--- src/rtl/vga_pkg.sv ---
// vga_pkg: shared constants for the VGA raster timing generator.
//   - Reset-default 640x480@60 timing values.
//   - Field indices of the packed {max,sp,fp,size} timing words (cfg_h/cfg_v).
//   - Flag-bit indices for the sync/valid/sof bundle carried by the delay line.
//   - timing_ok(): legality check applied to every written timing word.
package vga_pkg;

  localparam int DEF_HSIZE = 640;
  localparam int DEF_HFP   = 656;
  localparam int DEF_HSP   = 752;
  localparam int DEF_HMAX  = 800;
  localparam int DEF_VSIZE = 480;
  localparam int DEF_VFP   = 490;
  localparam int DEF_VSP   = 492;
  localparam int DEF_VMAX  = 525;

  // Field index inside a timing word; field i occupies bits [i*W +: W].
  localparam int CFG_SIZE_IDX = 0;
  localparam int CFG_FP_IDX   = 1;
  localparam int CFG_SP_IDX   = 2;
  localparam int CFG_MAX_IDX  = 3;

  // Deepest supported sync/valid alignment delay, in pixel strobes.
  localparam int PIPE_DLY_MAX = 8;

  // Bit positions inside the 4-bit flag bundle.
  localparam int FLAG_HS = 0;
  localparam int FLAG_VS = 1;
  localparam int FLAG_VA = 2;
  localparam int FLAG_SO = 3;
  localparam int FLAG_W  = 4;

  // A timing axis is legal when the active region is non-empty, the sync
  // pulse is non-empty and sits after the active region, and the total
  // covers everything (minimum total of 2 keeps the counter wrapping).
  function automatic logic timing_ok(input logic [31:0] sz, input logic [31:0] fp,
                                     input logic [31:0] sp, input logic [31:0] mx);
    return (sz >= 32'd1) && (sz <= fp) && (fp < sp) && (sp <= mx) && (mx >= 32'd2);
  endfunction

endpackage

--- src/rtl/vga_delay_line.sv ---
// vga_delay_line: strobe-gated shift register used to align the sync/valid
// flags with a downstream pixel pipeline.
//   clk     in   system clock
//   rst_n   in   synchronous active-low reset, loads every stage with rst_val
//   ce      in   pixel strobe; the line shifts only when high
//   rst_val in   WIDTH  value loaded into every stage at reset
//   din     in   WIDTH  input word
//   dout    out  WIDTH  input delayed by DEPTH strobes (DEPTH=0: pass-through)
module vga_delay_line #(
  parameter int WIDTH = 4,
  parameter int DEPTH = 0
) (
  input  logic             clk,
  input  logic             rst_n,
  input  logic             ce,
  input  logic [WIDTH-1:0] rst_val,
  input  logic [WIDTH-1:0] din,
  output logic [WIDTH-1:0] dout
);

  if (DEPTH == 0) begin : g_pass
    assign dout = din;
    // Clock/reset/strobe have no function without stages.
    logic unused_pass;
    assign unused_pass = &{1'b0, clk, rst_n, ce, rst_val};
  end else begin : g_shift
    logic [WIDTH-1:0] stage_q [DEPTH];
    logic [WIDTH-1:0] stage_d [DEPTH];

    always_comb begin
      for (int i = 0; i < DEPTH; i++) stage_d[i] = stage_q[i];
      if (ce) begin
        stage_d[0] = din;
        for (int i = 1; i < DEPTH; i++) stage_d[i] = stage_q[i-1];
      end
    end

    always_ff @(posedge clk) begin
      if (!rst_n) begin
        for (int i = 0; i < DEPTH; i++) stage_q[i] <= rst_val;
      end else begin
        for (int i = 0; i < DEPTH; i++) stage_q[i] <= stage_d[i];
      end
    end

    assign dout = stage_q[DEPTH-1];
  end

endmodule

--- src/rtl/vga_timing_gen.sv ---
// vga_timing_gen: runtime-programmable VGA raster timing generator.
//   clk, rst_n       clock, synchronous active-low reset
//   ce               pixel strobe; all state advances only when high
//   cfg_wr           one-cycle write of a pending timing set
//   cfg_h / cfg_v    {max,sp,fp,size} timing words
//   cfg_pending      a written timing set waits for the frame boundary
//   cfg_err          one-cycle pulse after a rejected write
//   hdata / vdata    current raster position (undelayed)
//   hsync/vsync/valid/sof  flags delayed by PIPE_DLY strobes (PIPE_DLY <= PIPE_DLY_MAX)
//   eol              undelayed, high while hdata == hmax-1
//   frame_cnt        completed frames, wrapping
//
// Handshake: cfg_wr is a single-cycle request with no ready; it is accepted
// (or rejected via cfg_err) in the cycle it is high, independent of ce.
// A new timing set only becomes active on the ce of the last pixel of a
// frame, so the counters never see a total smaller than their value.
module vga_timing_gen
  import vga_pkg::*;
#(
  parameter int HWIDTH   = 12,
  parameter int VWIDTH   = 12,
  parameter int HSIZE    = DEF_HSIZE,
  parameter int HFP      = DEF_HFP,
  parameter int HSP      = DEF_HSP,
  parameter int HMAX     = DEF_HMAX,
  parameter int VSIZE    = DEF_VSIZE,
  parameter int VFP      = DEF_VFP,
  parameter int VSP      = DEF_VSP,
  parameter int VMAX     = DEF_VMAX,
  parameter int HSPP     = 1,
  parameter int VSPP     = 1,
  parameter int PIPE_DLY = 0,
  parameter int FCWIDTH  = 16
) (
  input  logic                clk,
  input  logic                rst_n,
  input  logic                ce,
  input  logic                cfg_wr,
  input  logic [4*HWIDTH-1:0] cfg_h,
  input  logic [4*VWIDTH-1:0] cfg_v,
  output logic                cfg_pending,
  output logic                cfg_err,
  output logic [HWIDTH-1:0]   hdata,
  output logic [VWIDTH-1:0]   vdata,
  output logic                hsync,
  output logic                vsync,
  output logic                valid,
  output logic                sof,
  output logic                eol,
  output logic [FCWIDTH-1:0]  frame_cnt
);

  localparam logic HS_ON = (HSPP != 0);
  localparam logic VS_ON = (VSPP != 0);

  // Field order matches CFG_*_IDX: size in the low slice, max in the high.
  localparam logic [4*HWIDTH-1:0] DEF_H = {HWIDTH'(HMAX), HWIDTH'(HSP), HWIDTH'(HFP), HWIDTH'(HSIZE)};
  localparam logic [4*VWIDTH-1:0] DEF_V = {VWIDTH'(VMAX), VWIDTH'(VSP), VWIDTH'(VFP), VWIDTH'(VSIZE)};

  logic [HWIDTH-1:0]   h_q, h_d;
  logic [VWIDTH-1:0]   v_q, v_d;
  logic [4*HWIDTH-1:0] act_h_q, act_h_d, pend_h_q, pend_h_d;
  logic [4*VWIDTH-1:0] act_v_q, act_v_d, pend_v_q, pend_v_d;
  logic                pend_q, pend_d;
  logic                err_q, err_d;
  logic [FCWIDTH-1:0]  fcnt_q, fcnt_d;

  logic [HWIDTH-1:0] hsize, hfp, hsp, hmax;
  logic [VWIDTH-1:0] vsize, vfp, vsp, vmax;
  logic              h_last, v_last, frame_end, wr_ok;
  logic [FLAG_W-1:0] flag_raw, flag_idle, flag_dly;

  assign hsize = act_h_q[CFG_SIZE_IDX*HWIDTH +: HWIDTH];
  assign hfp   = act_h_q[CFG_FP_IDX*HWIDTH   +: HWIDTH];
  assign hsp   = act_h_q[CFG_SP_IDX*HWIDTH   +: HWIDTH];
  assign hmax  = act_h_q[CFG_MAX_IDX*HWIDTH  +: HWIDTH];
  assign vsize = act_v_q[CFG_SIZE_IDX*VWIDTH +: VWIDTH];
  assign vfp   = act_v_q[CFG_FP_IDX*VWIDTH   +: VWIDTH];
  assign vsp   = act_v_q[CFG_SP_IDX*VWIDTH   +: VWIDTH];
  assign vmax  = act_v_q[CFG_MAX_IDX*VWIDTH  +: VWIDTH];

  assign h_last    = (h_q == hmax - HWIDTH'(1));
  assign v_last    = (v_q == vmax - VWIDTH'(1));
  assign frame_end = ce && h_last && v_last;

  assign wr_ok = cfg_wr
    && timing_ok(32'(cfg_h[CFG_SIZE_IDX*HWIDTH +: HWIDTH]), 32'(cfg_h[CFG_FP_IDX*HWIDTH +: HWIDTH]),
                 32'(cfg_h[CFG_SP_IDX*HWIDTH +: HWIDTH]),   32'(cfg_h[CFG_MAX_IDX*HWIDTH +: HWIDTH]))
    && timing_ok(32'(cfg_v[CFG_SIZE_IDX*VWIDTH +: VWIDTH]), 32'(cfg_v[CFG_FP_IDX*VWIDTH +: VWIDTH]),
                 32'(cfg_v[CFG_SP_IDX*VWIDTH +: VWIDTH]),   32'(cfg_v[CFG_MAX_IDX*VWIDTH +: VWIDTH]));

  always_comb begin
    h_d      = h_q;
    v_d      = v_q;
    act_h_d  = act_h_q;
    act_v_d  = act_v_q;
    pend_h_d = pend_h_q;
    pend_v_d = pend_v_q;
    pend_d   = pend_q;
    fcnt_d   = fcnt_q;
    err_d    = cfg_wr && !wr_ok;

    if (ce) begin
      if (h_last) begin
        h_d = '0;
        v_d = v_last ? '0 : v_q + VWIDTH'(1);
      end else begin
        h_d = h_q + HWIDTH'(1);
      end
    end

    // Only a set that was already pending before this cycle is applied;
    // a write landing on the same cycle is handled below and stays pending.
    if (frame_end) begin
      fcnt_d = fcnt_q + FCWIDTH'(1);
      if (pend_q) begin
        act_h_d = pend_h_q;
        act_v_d = pend_v_q;
        pend_d  = 1'b0;
      end
    end

    if (wr_ok) begin
      pend_h_d = cfg_h;
      pend_v_d = cfg_v;
      pend_d   = 1'b1;
    end
  end

  always_ff @(posedge clk) begin
    if (!rst_n) begin
      h_q      <= '0;
      v_q      <= '0;
      act_h_q  <= DEF_H;
      act_v_q  <= DEF_V;
      pend_h_q <= DEF_H;
      pend_v_q <= DEF_V;
      pend_q   <= 1'b0;
      err_q    <= 1'b0;
      fcnt_q   <= '0;
    end else begin
      h_q      <= h_d;
      v_q      <= v_d;
      act_h_q  <= act_h_d;
      act_v_q  <= act_v_d;
      pend_h_q <= pend_h_d;
      pend_v_q <= pend_v_d;
      pend_q   <= pend_d;
      err_q    <= err_d;
      fcnt_q   <= fcnt_d;
    end
  end

  always_comb begin
    flag_raw          = '0;
    flag_raw[FLAG_HS] = ((h_q >= hfp) && (h_q < hsp)) ? HS_ON : ~HS_ON;
    flag_raw[FLAG_VS] = ((v_q >= vfp) && (v_q < vsp)) ? VS_ON : ~VS_ON;
    flag_raw[FLAG_VA] = (h_q < hsize) && (v_q < vsize);
    flag_raw[FLAG_SO] = (h_q == '0) && (v_q == '0);

    flag_idle          = '0;
    flag_idle[FLAG_HS] = ~HS_ON;
    flag_idle[FLAG_VS] = ~VS_ON;
  end

  vga_delay_line #(
    .WIDTH(FLAG_W),
    .DEPTH(PIPE_DLY)
  ) u_dly (
    .clk    (clk),
    .rst_n  (rst_n),
    .ce     (ce),
    .rst_val(flag_idle),
    .din    (flag_raw),
    .dout   (flag_dly)
  );

  assign hsync       = flag_dly[FLAG_HS];
  assign vsync       = flag_dly[FLAG_VS];
  assign valid       = flag_dly[FLAG_VA];
  assign sof         = flag_dly[FLAG_SO];
  assign eol         = h_last;
  assign hdata       = h_q;
  assign vdata       = v_q;
  assign cfg_pending = pend_q;
  assign cfg_err     = err_q;
  assign frame_cnt   = fcnt_q;

endmodule
--- config.mk ---
export PLATFORM = asap7
export DESIGN_NAME = vga_timing_gen
export DESIGN_NICKNAME = d
export VERILOG_FILES = /design/src/rtl/vga_pkg.sv /design/src/rtl/vga_delay_line.sv /design/src/rtl/vga_timing_gen.sv
export SDC_FILE = /design/constraint.sdc
export NUM_CORES = 1
export LEC_CHECK = 0
export BUFFER_PORTS_ARGS = -buffer_cell BUFx3_ASAP7_75t_R
export CAP_MARGIN = 20
export CORE_MARGIN = 2
export CORE_UTILIZATION = 40
export CORNER = BC
export DETAILED_ROUTE_END_ITERATION = 7
export GPL_TIMING_DRIVEN = 0
export PLACE_DENSITY_LB_ADDON = 0.12
export SYNTH_ARGS = -nofsm -noshare
export SYNTH_HDL_FRONTEND = slang
export SYNTH_SLANG_ARGS = --single-unit
export TNS_END_PERCENT = 100
--- constraint.sdc ---
# times in ps, capacitances in fF
create_clock -name clk -period 365 [get_ports clk]
set_input_delay 54.75 -clock clk [delete_from_list [all_inputs] [get_ports clk]]
set_output_delay 54.75 -clock clk [all_outputs]
set_load 1 [all_outputs]
==> impl_metrics.ini, run 1 <==
[place]
post-place-cells = 1937
io_buffer_count = 145
dp_hpwl_mm = 4.39
placement.cell_area_um2 = 223
routabilityCongestion = 0.575

[synth]
post_synth_instance_area_um2 = 206
synthesis_warning_total = 1
synth.distinct_cells = 46
synth_area_per_cell_um2 = 0.126
synth_flop_cell = DFFHQNx1
post-synth-top-area-cell = DFFHQNx1
syn_nets = 1726
yosys_register_bits = 234
postSynth.asyncResetShare_pct = 0
synth.top_cells.by_area = DFFHQNx1, NAND2x1, OR5x1
synth_top_area_share_pct = 33.2
synth_cells = 1626
seq_total_area_yosys_pct = 33.2

[clock_tree]
tritoncts = built
cts_max_level = 1
clock_tree_root = BUFx8
clkSlewWorstSetupHoldPaths_ps = 17
number_of_buffers_on_the_longest_clock_path = 3
cts.hold.buffers_added = 0
number_of_clock_sinks = 234
cts-buffers-inserted = 14
clock_latency_late_sink_ps = 65

[sta]
final-hold-violation-count = 0
fin_hold_ws_ps = 10.1
fmaxAchievable_mhz = 2820
totalNegativeSetupSlack_ps = 0
time_the_worst_path_needs_with_i_o_delays_and_setup_ps = 354
timing_worst_slew_pin_value_ps = 60.4
pins_over_slew_limit = 0
rsz0062_at_grt = no
timing.final.crit_share_pct = 97.0
clock_skew_ps = 6.81
headroom_to_the_max_slew_limit_pct = 81.1
setup_viol_count_final = 0

[worst_setup_path]
kind_of_capture_point_of_the_worst_setup_path = output port
critPathLaunch = vdata[1]$_SDFFE_PN0P_
rr_startpoint = hdata[11]$_SDFFE_PN0P_
reg2regPathDepth = 12
reg_to_reg_end = act_v_q[7]$_SDFFE_PN1P_
cp_max_fo = 8
ff2ff_setup_slack_ps = 32
setup.worst_path.start_class = register
worst_ep_required_time_ps = 310
worst_setup_path_endpoint = vsync
critical_path_type = reg2out
crit_arrival_ps = 299

[floorplan]
std_cell_rows = 83
die-width_um = 26.7
floorplan.initialDensity_pct = 40.6
height_of_the_die_um = 26.7
total_core_area_um2 = 506
number_of_top_level_pins = 147
dieArea_um2 = 711

[min_path]
min-delay-path-class = in2reg
hold_path.startpoint = cfg_wr

[global_routing]
grt_max_degree = 26
wire_length_of_the_first_global_routing_pass_mm = 7.93
number_of_global_route_vias_before_repair = 13500
total_routing_usage_gr_pct = 8.81
grt-ovfl-total = 0

[final_layout]
antenna_cells_inserted = 0
finish.cell_count_without_fillers = 1961
layout.cell_area.non_filler_um2 = 229
final.fill_count = 2634
finalNetCount = 1888
area_growth_syn_to_layout_pct = 11.2
finish.utilization_pct = 45.2
final_layout_size_suffix_gt1_share_pct = 39.3
mostFrequentLayoutCell = DFFHQNx1
commonest_cells_after_routing_fill_and_taps_aside = DFFHQNx1, NAND2x1, INVx1, BUFx3, OR5x1

[detailed_routing]
drtIter0Drc = 417
detail_route.wirelength_mm = 5.40
m4WireLength_um = 395
firstDrtPassIters = 4
route.antenna.remaining_nets = 0
vias = 15400
routed_via_density = 7.88
remaining_drc_errors = 0
detailroute.wirelength.m3_mm = 2.53
wl_m2_mm = 2.39
wl_per_cell_um = 2.76

[power_and_ir_drop]
power.density_nw_per_um2 = 8570
max-vdd-ir-drop_mv = 4.08
power.static_leakage_nw = 162

[run_status]
run_status = completed

[run]
cap_viol_max_count = 0
==> critical path: stages, from the launching register on <==
cell and delay [ps]:
DFFHQNx2 54, INVx3 17, OA211x2 33, OR3x1 22, MAJx2 20, MAJx2 20, OA221x2 24, AOI211x1 11
OA21x2 19, BUFx3 13
==> power breakdown <==
| group | switching, mW | internal (mW) | leakage (nW) | total (mW) |
|---|---|---|---|---|
| sequential | 0.00415 | 0.974 | 35.9 | 0.978 |
| combinational | 0.132 | 0.112 | 120 | 0.244 |
| clock | 0.355 | 0.382 | 5.15 | 0.738 |
| total | 0.492 | 1.47 | 162 | 1.96 |
==> per-stage QoR <==
step                      power (mW)  setup WS, ps
after detailed placement        1.26          7.02
after global routing            2.00         0.106
after floorplan                 1.17          54.4
final                           1.96          11.0
after CTS                       1.97          2.73
after global placement          1.25          6.88
==> metal layers <==
layer	track usage [%]	vias to the layer above	part of all wire, %
M4	2.01	81	7.3
M2	22.0	8610	44
M1	-	6035	-
M3	17.5	723	47
M6	0	0	0
M5	1.13	0	1.7
M7	0	-	0
==> cell type report <==
cell class | count | area [um2] | area share, %
plain buffers | 119 | 9.14 | 4.00
multi-input cells | 1073 | 119 | 52.2
clock buffers | 19 | 4.96 | 2.17
flip-flops and latches | 234 | 68.2 | 29.8
clock inverters | 4 | 0.379 | 0.166
inverters | 199 | 8.82 | 3.86
repair buffers | 147 | 12.9 | 5.62
well taps | 166 | 4.84 | 2.12
==> logic make-up after synthesis <==
| family | count (synthesis) | synth area share (%) |
|---|---|---|
| buffers and inverters | 319 | 8.74 |
| flip-flops | 234 | 33.2 |
| AO/OA/AOI/OAI | 368 | 21.3 |
| adder cells (fa/ha/maj) | 31 | 1.98 |
| AND/OR/NAND/NOR | 575 | 27.0 |
| XOR/XNOR | 99 | 7.74 |
==> sequential cells by signal (all words and copies together) (netlist names) <==
register / flops
act_h_q: 48
act_v_q: 48
cfg_err: 1
cfg_pending: 1
frame_cnt: 16
hdata: 12
pend_h_q: 48
pend_v_q: 48
vdata: 12
==> worst min path at each step <==
stage                                      end  slack [ps]  cells after the start
floorplan           frame_cnt[14]$_SDFFE_PN0P_          41                      1
global placement    frame_cnt[14]$_SDFFE_PN0P_          43                      1
detailed placement  frame_cnt[14]$_SDFFE_PN0P_          43                      1
CTS                         cfg_err$_SDFF_PN0_           9                      3
global route                cfg_err$_SDFF_PN0_           8                      3
finish                      cfg_err$_SDFF_PN0_          10                      3
==> cells in the mapped netlist (6+ instances only) <==
cell and number:
AND2x2 34, AND3x1 33, AND4x1 17, AND5x1 11, AO21x1 53, AO221x1 13, AO22x1 24, AOI21x1 7
AOI22x1 14, BUFx2 101, BUFx3 15, DFFHQNx1 234, INVx1 197, MAJx2 31, NAND2x1 211, NOR2x1 12
NOR3x1 6, OA211x2 96, OA21x2 49, OA22x2 9, OAI21x1 75, OAI22x1 7, OR2x2 74, OR3x1 35
OR4x1 23, OR5x1 113, XNOR2x2 58, XOR2x2 38
==> repair_timing <==
action,CTS,global route
gates resized for setup,4,4
setup endpoints to repair,3,2
pin swaps,1,0
setup buffers,2,0
Power figures use the tool's default switching activity.
==> run 2: changes to the inputs <==
Settings changed: ABC_AREA set to 1.
==> run 2 against run 1 <==
Sequential share of layout area shrank 6.1 points. Power grew 9.5%. Clock-buffer cell count grew 1. Die area grew 23%. Core utilization shrank 0.89 points. Critical path type unchanged. Critical endpoint unchanged. Largest power group unchanged.
==> impl_metrics.ini, run 2 <==
[worst_setup_path]
worst_path_dominant_cell_family = simple AND/OR/NAND/NOR gates
worst_ep_required_time_ps = 310
crit_arrival_ps = 300
cp_max_fo = 8
cp_num_buf_inv = 2
rr_startpoint = act_v_q[37]$_SDFFE_PN0P_
max_stage_delay_ps = 60
setup.worst_path.start_class = register
critical_path_type = reg2out
kind_of_capture_point_of_the_worst_setup_path = output port
path_cells = INVx1, NAND2x1, AND3x1, NAND2x1, OR3x1, OA21x2, NOR3x1, OA21x2, BUFx3
critPathLaunch = vdata[10]$_SDFFE_PN0P_
critical_path.slowest_cell = DFFHQNx1

[final_layout]
mostFrequentLayoutCell = INVx1
finalNetCount = 2438
layout.cell_area.non_filler_um2 = 287
finish.utilization_pct = 44.3
final.fill_count = 3421
antenna_cells_inserted = 0
area_growth_syn_to_layout_pct = 9.57
finish.cell_count_without_fillers = 2581
commonest_cells_after_routing_fill_and_taps_aside = INVx1, NAND2x1, AOI21x1, DFFHQNx1, NAND3x1
final_layout_size_suffix_gt1_share_pct = 21.7

[sta]
clock_skew_ps = 8.47
fin_hold_ws_ps = 5.78
setup_viol_count_final = 0
rsz0062_at_grt = no
pins_over_slew_limit = 0
timing.final.crit_share_pct = 97.2
timing.final.ws_setup_ps = 10.3
time_the_worst_path_needs_with_i_o_delays_and_setup_ps = 355
timing_worst_slew_pin_value_ps = 86.9
totalNegativeSetupSlack_ps = 0
fmaxAchievable_mhz = 2820
final-hold-violation-count = 0
headroom_to_the_max_slew_limit_pct = 72.9

[power_and_ir_drop]
max-vdd-ir-drop_mv = 3.59
power.static_leakage_nw = 188
design_power_total_mw = 2.15
power.density_nw_per_um2 = 7470

[place]
placement.cell_area_um2 = 281
post-place-cells = 2554
io_buffer_count = 131
dp_hpwl_mm = 5.55
dp_slack_ps = -2.76
routabilityCongestion = 0.576

[synth]
synthesis_warning_total = 1
post_synth_most_frequent_cells = INVx1, NAND2x1, AOI21x1, DFFHQNx1, NAND3x1
seq_total_area_yosys_pct = 26.0
postSynth.asyncResetShare_pct = 0
syn_nets = 2287
post_synth_instance_area_um2 = 262
synth_top_area_share_pct = 26.0
synth_cells = 2187
synth.top_cells.by_area = DFFHQNx1, NAND3x1, AOI21x1
post-synth-top-area-cell = DFFHQNx1
synth_area_per_cell_um2 = 0.120
synth.most_common_cell = INVx1
synth.distinct_cells = 36
yosys_register_bits = 234
synth_flop_cell = DFFHQNx1

[detailed_routing]
route.antenna.remaining_nets = 0
drtIter0Drc = 259
remaining_drc_errors = 0
routed_via_density = 7.04
vias = 18200
firstDrtPassIters = 4
detail_route.wirelength_mm = 6.55
wl_per_cell_um = 2.54

[floorplan]
die-width_um = 29.6
std_cell_rows = 94
number_of_top_level_pins = 147
floorplan.initialDensity_pct = 40.5
total_core_area_um2 = 648
dieArea_um2 = 876
height_of_the_die_um = 29.6

[clock_tree]
cts-buffers-inserted = 15
clock_tree_root = BUFx8
clock_latency_late_sink_ps = 67
clkSlewWorstSetupHoldPaths_ps = 15
cts.hold.buffers_added = 0
tritoncts = built
number_of_buffers_on_the_longest_clock_path = 3
cts_max_level = 1
number_of_clock_sinks = 234

[run]
cap_viol_max_count = 0

[run_status]
run_status = completed

[min_path]
hold_path.startpoint = cfg_wr
min-delay-path-class = in2reg

[global_routing]
grt_max_degree = 24
wire_length_of_the_first_global_routing_pass_mm = 9.66
grt-ovfl-total = 0
total_routing_usage_gr_pct = 8.88
number_of_global_route_vias_before_repair = 16300
-- run 2: cell types whose count changed after synthesis, sizes merged, moves of 29 or more --
cell	change
NAND2	+60
OAI21	+82
AOI21	+235
OA21	-29
OR3	-31
OR5	-111
NOR2	+144
OR2	-67
NAND3	+220
OA211	-88
INV	+186
-- run 2: path summary, 6_finish.rpt --
path	to	slack, ps	cells after the start
max	vsync	10	9
max reg2reg	act_h_q[37]$_SDFFE_PN0P_	15	15
min	cfg_err$_SDFF_PN0_	6	2
min reg2reg	act_v_q[20]$_SDFFE_PN1P_	43	2
-- run 2: kinds of logic (layout without fill, tap and decap cells) --
| logic type | count (synthesis) | count (layout) | share of synthesized area (%) |
|---|---|---|---|
| AND/OR/NAND/NOR | 813 | 813 | 34.4 |
| buffers and inverters | 524 | 682 | 10.4 |
| AO/OA/AOI/OAI | 485 | 485 | 21.6 |
| flip-flops | 234 | 234 | 26.0 |
| XOR/XNOR | 90 | 90 | 5.50 |
| adder cells (fa/ha/maj) | 41 | 41 | 2.05 |
-- run 2: layer usage --
layer / vias to the layer above / track usage [%] / wire length [um]
M5: 2 / 1.68 / 194
M2: 10000 / 22.4 / 2890
M4: 118 / 1.63 / 419
M7: - / 0 / 0
M3: 704 / 17.4 / 3040
M1: 7318 / - / -
M6: 0 / 0 / 0
-- run 2: area by class of cell --
class	count	area, um2	share of cell area (%)
multi-input cells	1429	167	58.1
flip-flops and latches	234	68.3	23.8
clock buffers	20	5.67	1.97
clock inverters	4	0.350	0.122
repair buffers	134	11.8	4.10
well taps	236	6.88	2.40
inverters	385	16.9	5.87
plain buffers	139	10.5	3.66
-- run 2: timing repair --
action	4_1_cts	5_1_grt
pin swaps	1	1
endpoints found under the setup margin	10	103
setup buffers	2	1
resized for setup	0	7
-- run 2: worst register-to-register path, stage delays in order (launching register included) --
cell and delay, ps:
DFFHQNx1 35, BUFx3 21, NAND2x2 21, NOR2x2 23
NAND3x2 23, NOR2x1 17, XOR2x2 31, XOR2x2 23
INVx1 8, NOR2x1 12, NAND2x2 23, NOR2x2 24
BUFx6f 20, BUFx3 26, NAND3x1 24, AOI21x1 10
-- run 2: report_power, final --
part / switching, mW / internal (mW) / leakage [nW]
sequential: 0.00220 / 0.977 / 36.0
clock: 0.368 / 0.445 / 5.90
combinational: 0.236 / 0.118 / 146
total: 0.606 / 1.54 / 188
==> run 3: changes to the inputs <==
Settings changed: CORE_UTILIZATION 40 to 60, SLEW_MARGIN set to 10.
Clock period 365 ps to 455 ps, I/O delays scaled along.
==> run 3 against run 2 <==
Register-to-register slack gained 69 ps. Critical path type unchanged. Clock skew down 1.8 ps. Via count is 1.8% higher. Clock power fell by 14%. Sequential share of layout area up 0.13 points.
==> impl_metrics.ini, run 3 (synthesis results as in run 2) <==
[run]
cap_viol_max_count = 0

[final_layout]
finalNetCount = 2449
final.fill_count = 2348
finish.cell_count_without_fillers = 2520
commonest_cells_after_routing_fill_and_taps_aside = INVx1, NAND2x1, AOI21x1, DFFHQNx1, NAND3x1
area_growth_syn_to_layout_pct = 8.95
antenna_cells_inserted = 0
final_layout_size_suffix_gt1_share_pct = 22.2
mostFrequentLayoutCell = INVx1

[worst_setup_path]
worst_path_dominant_cell_family = simple AND/OR/NAND/NOR gates
critical_path_type = reg2out
cp_max_fo = 8
crit_arrival_ps = 312
max_stage_delay_ps = 61
critical_path.slowest_cell = DFFHQNx1
cp_num_buf_inv = 2
setup.worst_path.start_class = register
path_cells = INVx1, NAND2x1, AND3x1, NAND2x1, OR3x1, OA21x2, NOR3x1, OA21x2, BUFx3
kind_of_capture_point_of_the_worst_setup_path = output port
worst_ep_required_time_ps = 387

[detailed_routing]
vias = 18500
firstDrtPassIters = 4
detail_route.wirelength_mm = 5.95
detailroute.wirelength.m3_mm = 2.77
wl_per_cell_um = 2.36
wl_m2_mm = 2.34
routed_via_density = 7.34
remaining_drc_errors = 0
m4WireLength_um = 697
route.antenna.remaining_nets = 0
drtIter0Drc = 330

[sta]
rsz0062_at_grt = no
clock_skew_ps = 6.63
headroom_to_the_max_slew_limit_pct = 74.6
totalNegativeSetupSlack_ps = 0
timing_worst_slew_pin_value_ps = 81.3
fmaxAchievable_mhz = 2630
final-hold-violation-count = 0
timing.final.crit_share_pct = 83.6
time_the_worst_path_needs_with_i_o_delays_and_setup_ps = 380
pins_over_slew_limit = 0
setup_viol_count_final = 0

[power_and_ir_drop]
power.density_nw_per_um2 = 6200
design_power_total_mw = 1.77
power.static_leakage_nw = 188
max-vdd-ir-drop_mv = 2.52

[clock_tree]
tritoncts = built
cts.repair_timing.setup_buffer_count = 0
clock_tree_root = BUFx4
cts-buffers-inserted = 29
clkSlewWorstSetupHoldPaths_ps = 16
number_of_clock_sinks = 234
number_of_buffers_on_the_longest_clock_path = 3
post_cts_resized = 0
cts_max_level = 1
clock_latency_late_sink_ps = 77
cts.hold.buffers_added = 0

[place]
post-place-cells = 2470
io_buffer_count = 131
dp_hpwl_mm = 5.02
routabilityCongestion = 0.589

[global_routing]
total_routing_usage_gr_pct = 11.4
grt_max_degree = 14
number_of_global_route_vias_before_repair = 16600
grt-ovfl-total = 0
wire_length_of_the_first_global_routing_pass_mm = 9.10

[floorplan]
total_core_area_um2 = 428
die-width_um = 24.9
dieArea_um2 = 620
height_of_the_die_um = 24.9
number_of_top_level_pins = 147
std_cell_rows = 76
floorplan.initialDensity_pct = 61.3

[run_status]
run_status = completed

[min_path]
min-delay-path-class = in2reg
[run 3: changes by cell type in the layout (fill, tap and decap cells not counted), moves of 3 or more]
cell | before | now
BUFx8 | 3 | 26
BUFx16f | 12 | 0
BUFx2 | 123 | 131
BUFx4f | 2 | 9
BUFx4 | 0 | 3
[run 3: final cells by class]
class / count / area (um2) / share of cell area, %
Multi-Input combinational cell: 1429 / 167 / 58.3
Sequential cell: 234 / 68.2 / 23.9
Inverter: 385 / 16.8 / 5.89
Timing Repair Buffer: 131 / 11.5 / 4.01
Buffer: 139 / 10.5 / 3.68
Clock buffer: 50 / 7.58 / 2.65
Tap cell: 152 / 4.43 / 1.55
[run 3: through the flow]
stage | instance area, um2 | worst slack, ps | hold slack [ps] | utilization [%]
detailed placement | 278 | 86.2 | 43.9 | 65.0
floorplan | 262 | 121 | 42.1 | -
finish | 286 | 74.6 | 9.81 | 66.8
CTS | 286 | 73.1 | 5.40 | 66.8
global placement | 278 | 90.9 | 43.7 | 65.0
global route | 286 | 61.2 | 4.72 | 66.8
[run 3: final timing paths]
check,start,depth (start not counted),end,slack (ps)
max,vdata[10]$_SDFFE_PN0P_,9,vsync,75
min,cfg_wr,2,cfg_err$_SDFF_PN0_,10
max reg2reg,act_h_q[37]$_SDFFE_PN0P_,13,frame_cnt[8]$_SDFFE_PN0P_,84
min reg2reg,pend_v_q[8]$_SDFFE_PN1P_,2,act_v_q[8]$_SDFFE_PN1P_,44
[run 3: report_power, final]
group	leakage, nW	switching (mW)	internal (mW)
logic	146	0.187	0.0946
clock network	6.41	0.288	0.414
registers	35.9	0.00181	0.786
total	188	0.476	1.29
[run 3: routing by layer]
layer	vias to the layer above	track usage (%)	part of all wire, %
M2	10100	27.9	39
M6	0	0	0
M7	-	0	0
M1	7353	-	-
M3	963	22.5	47
M4	115	3.20	12
M5	0	1.89	2.5
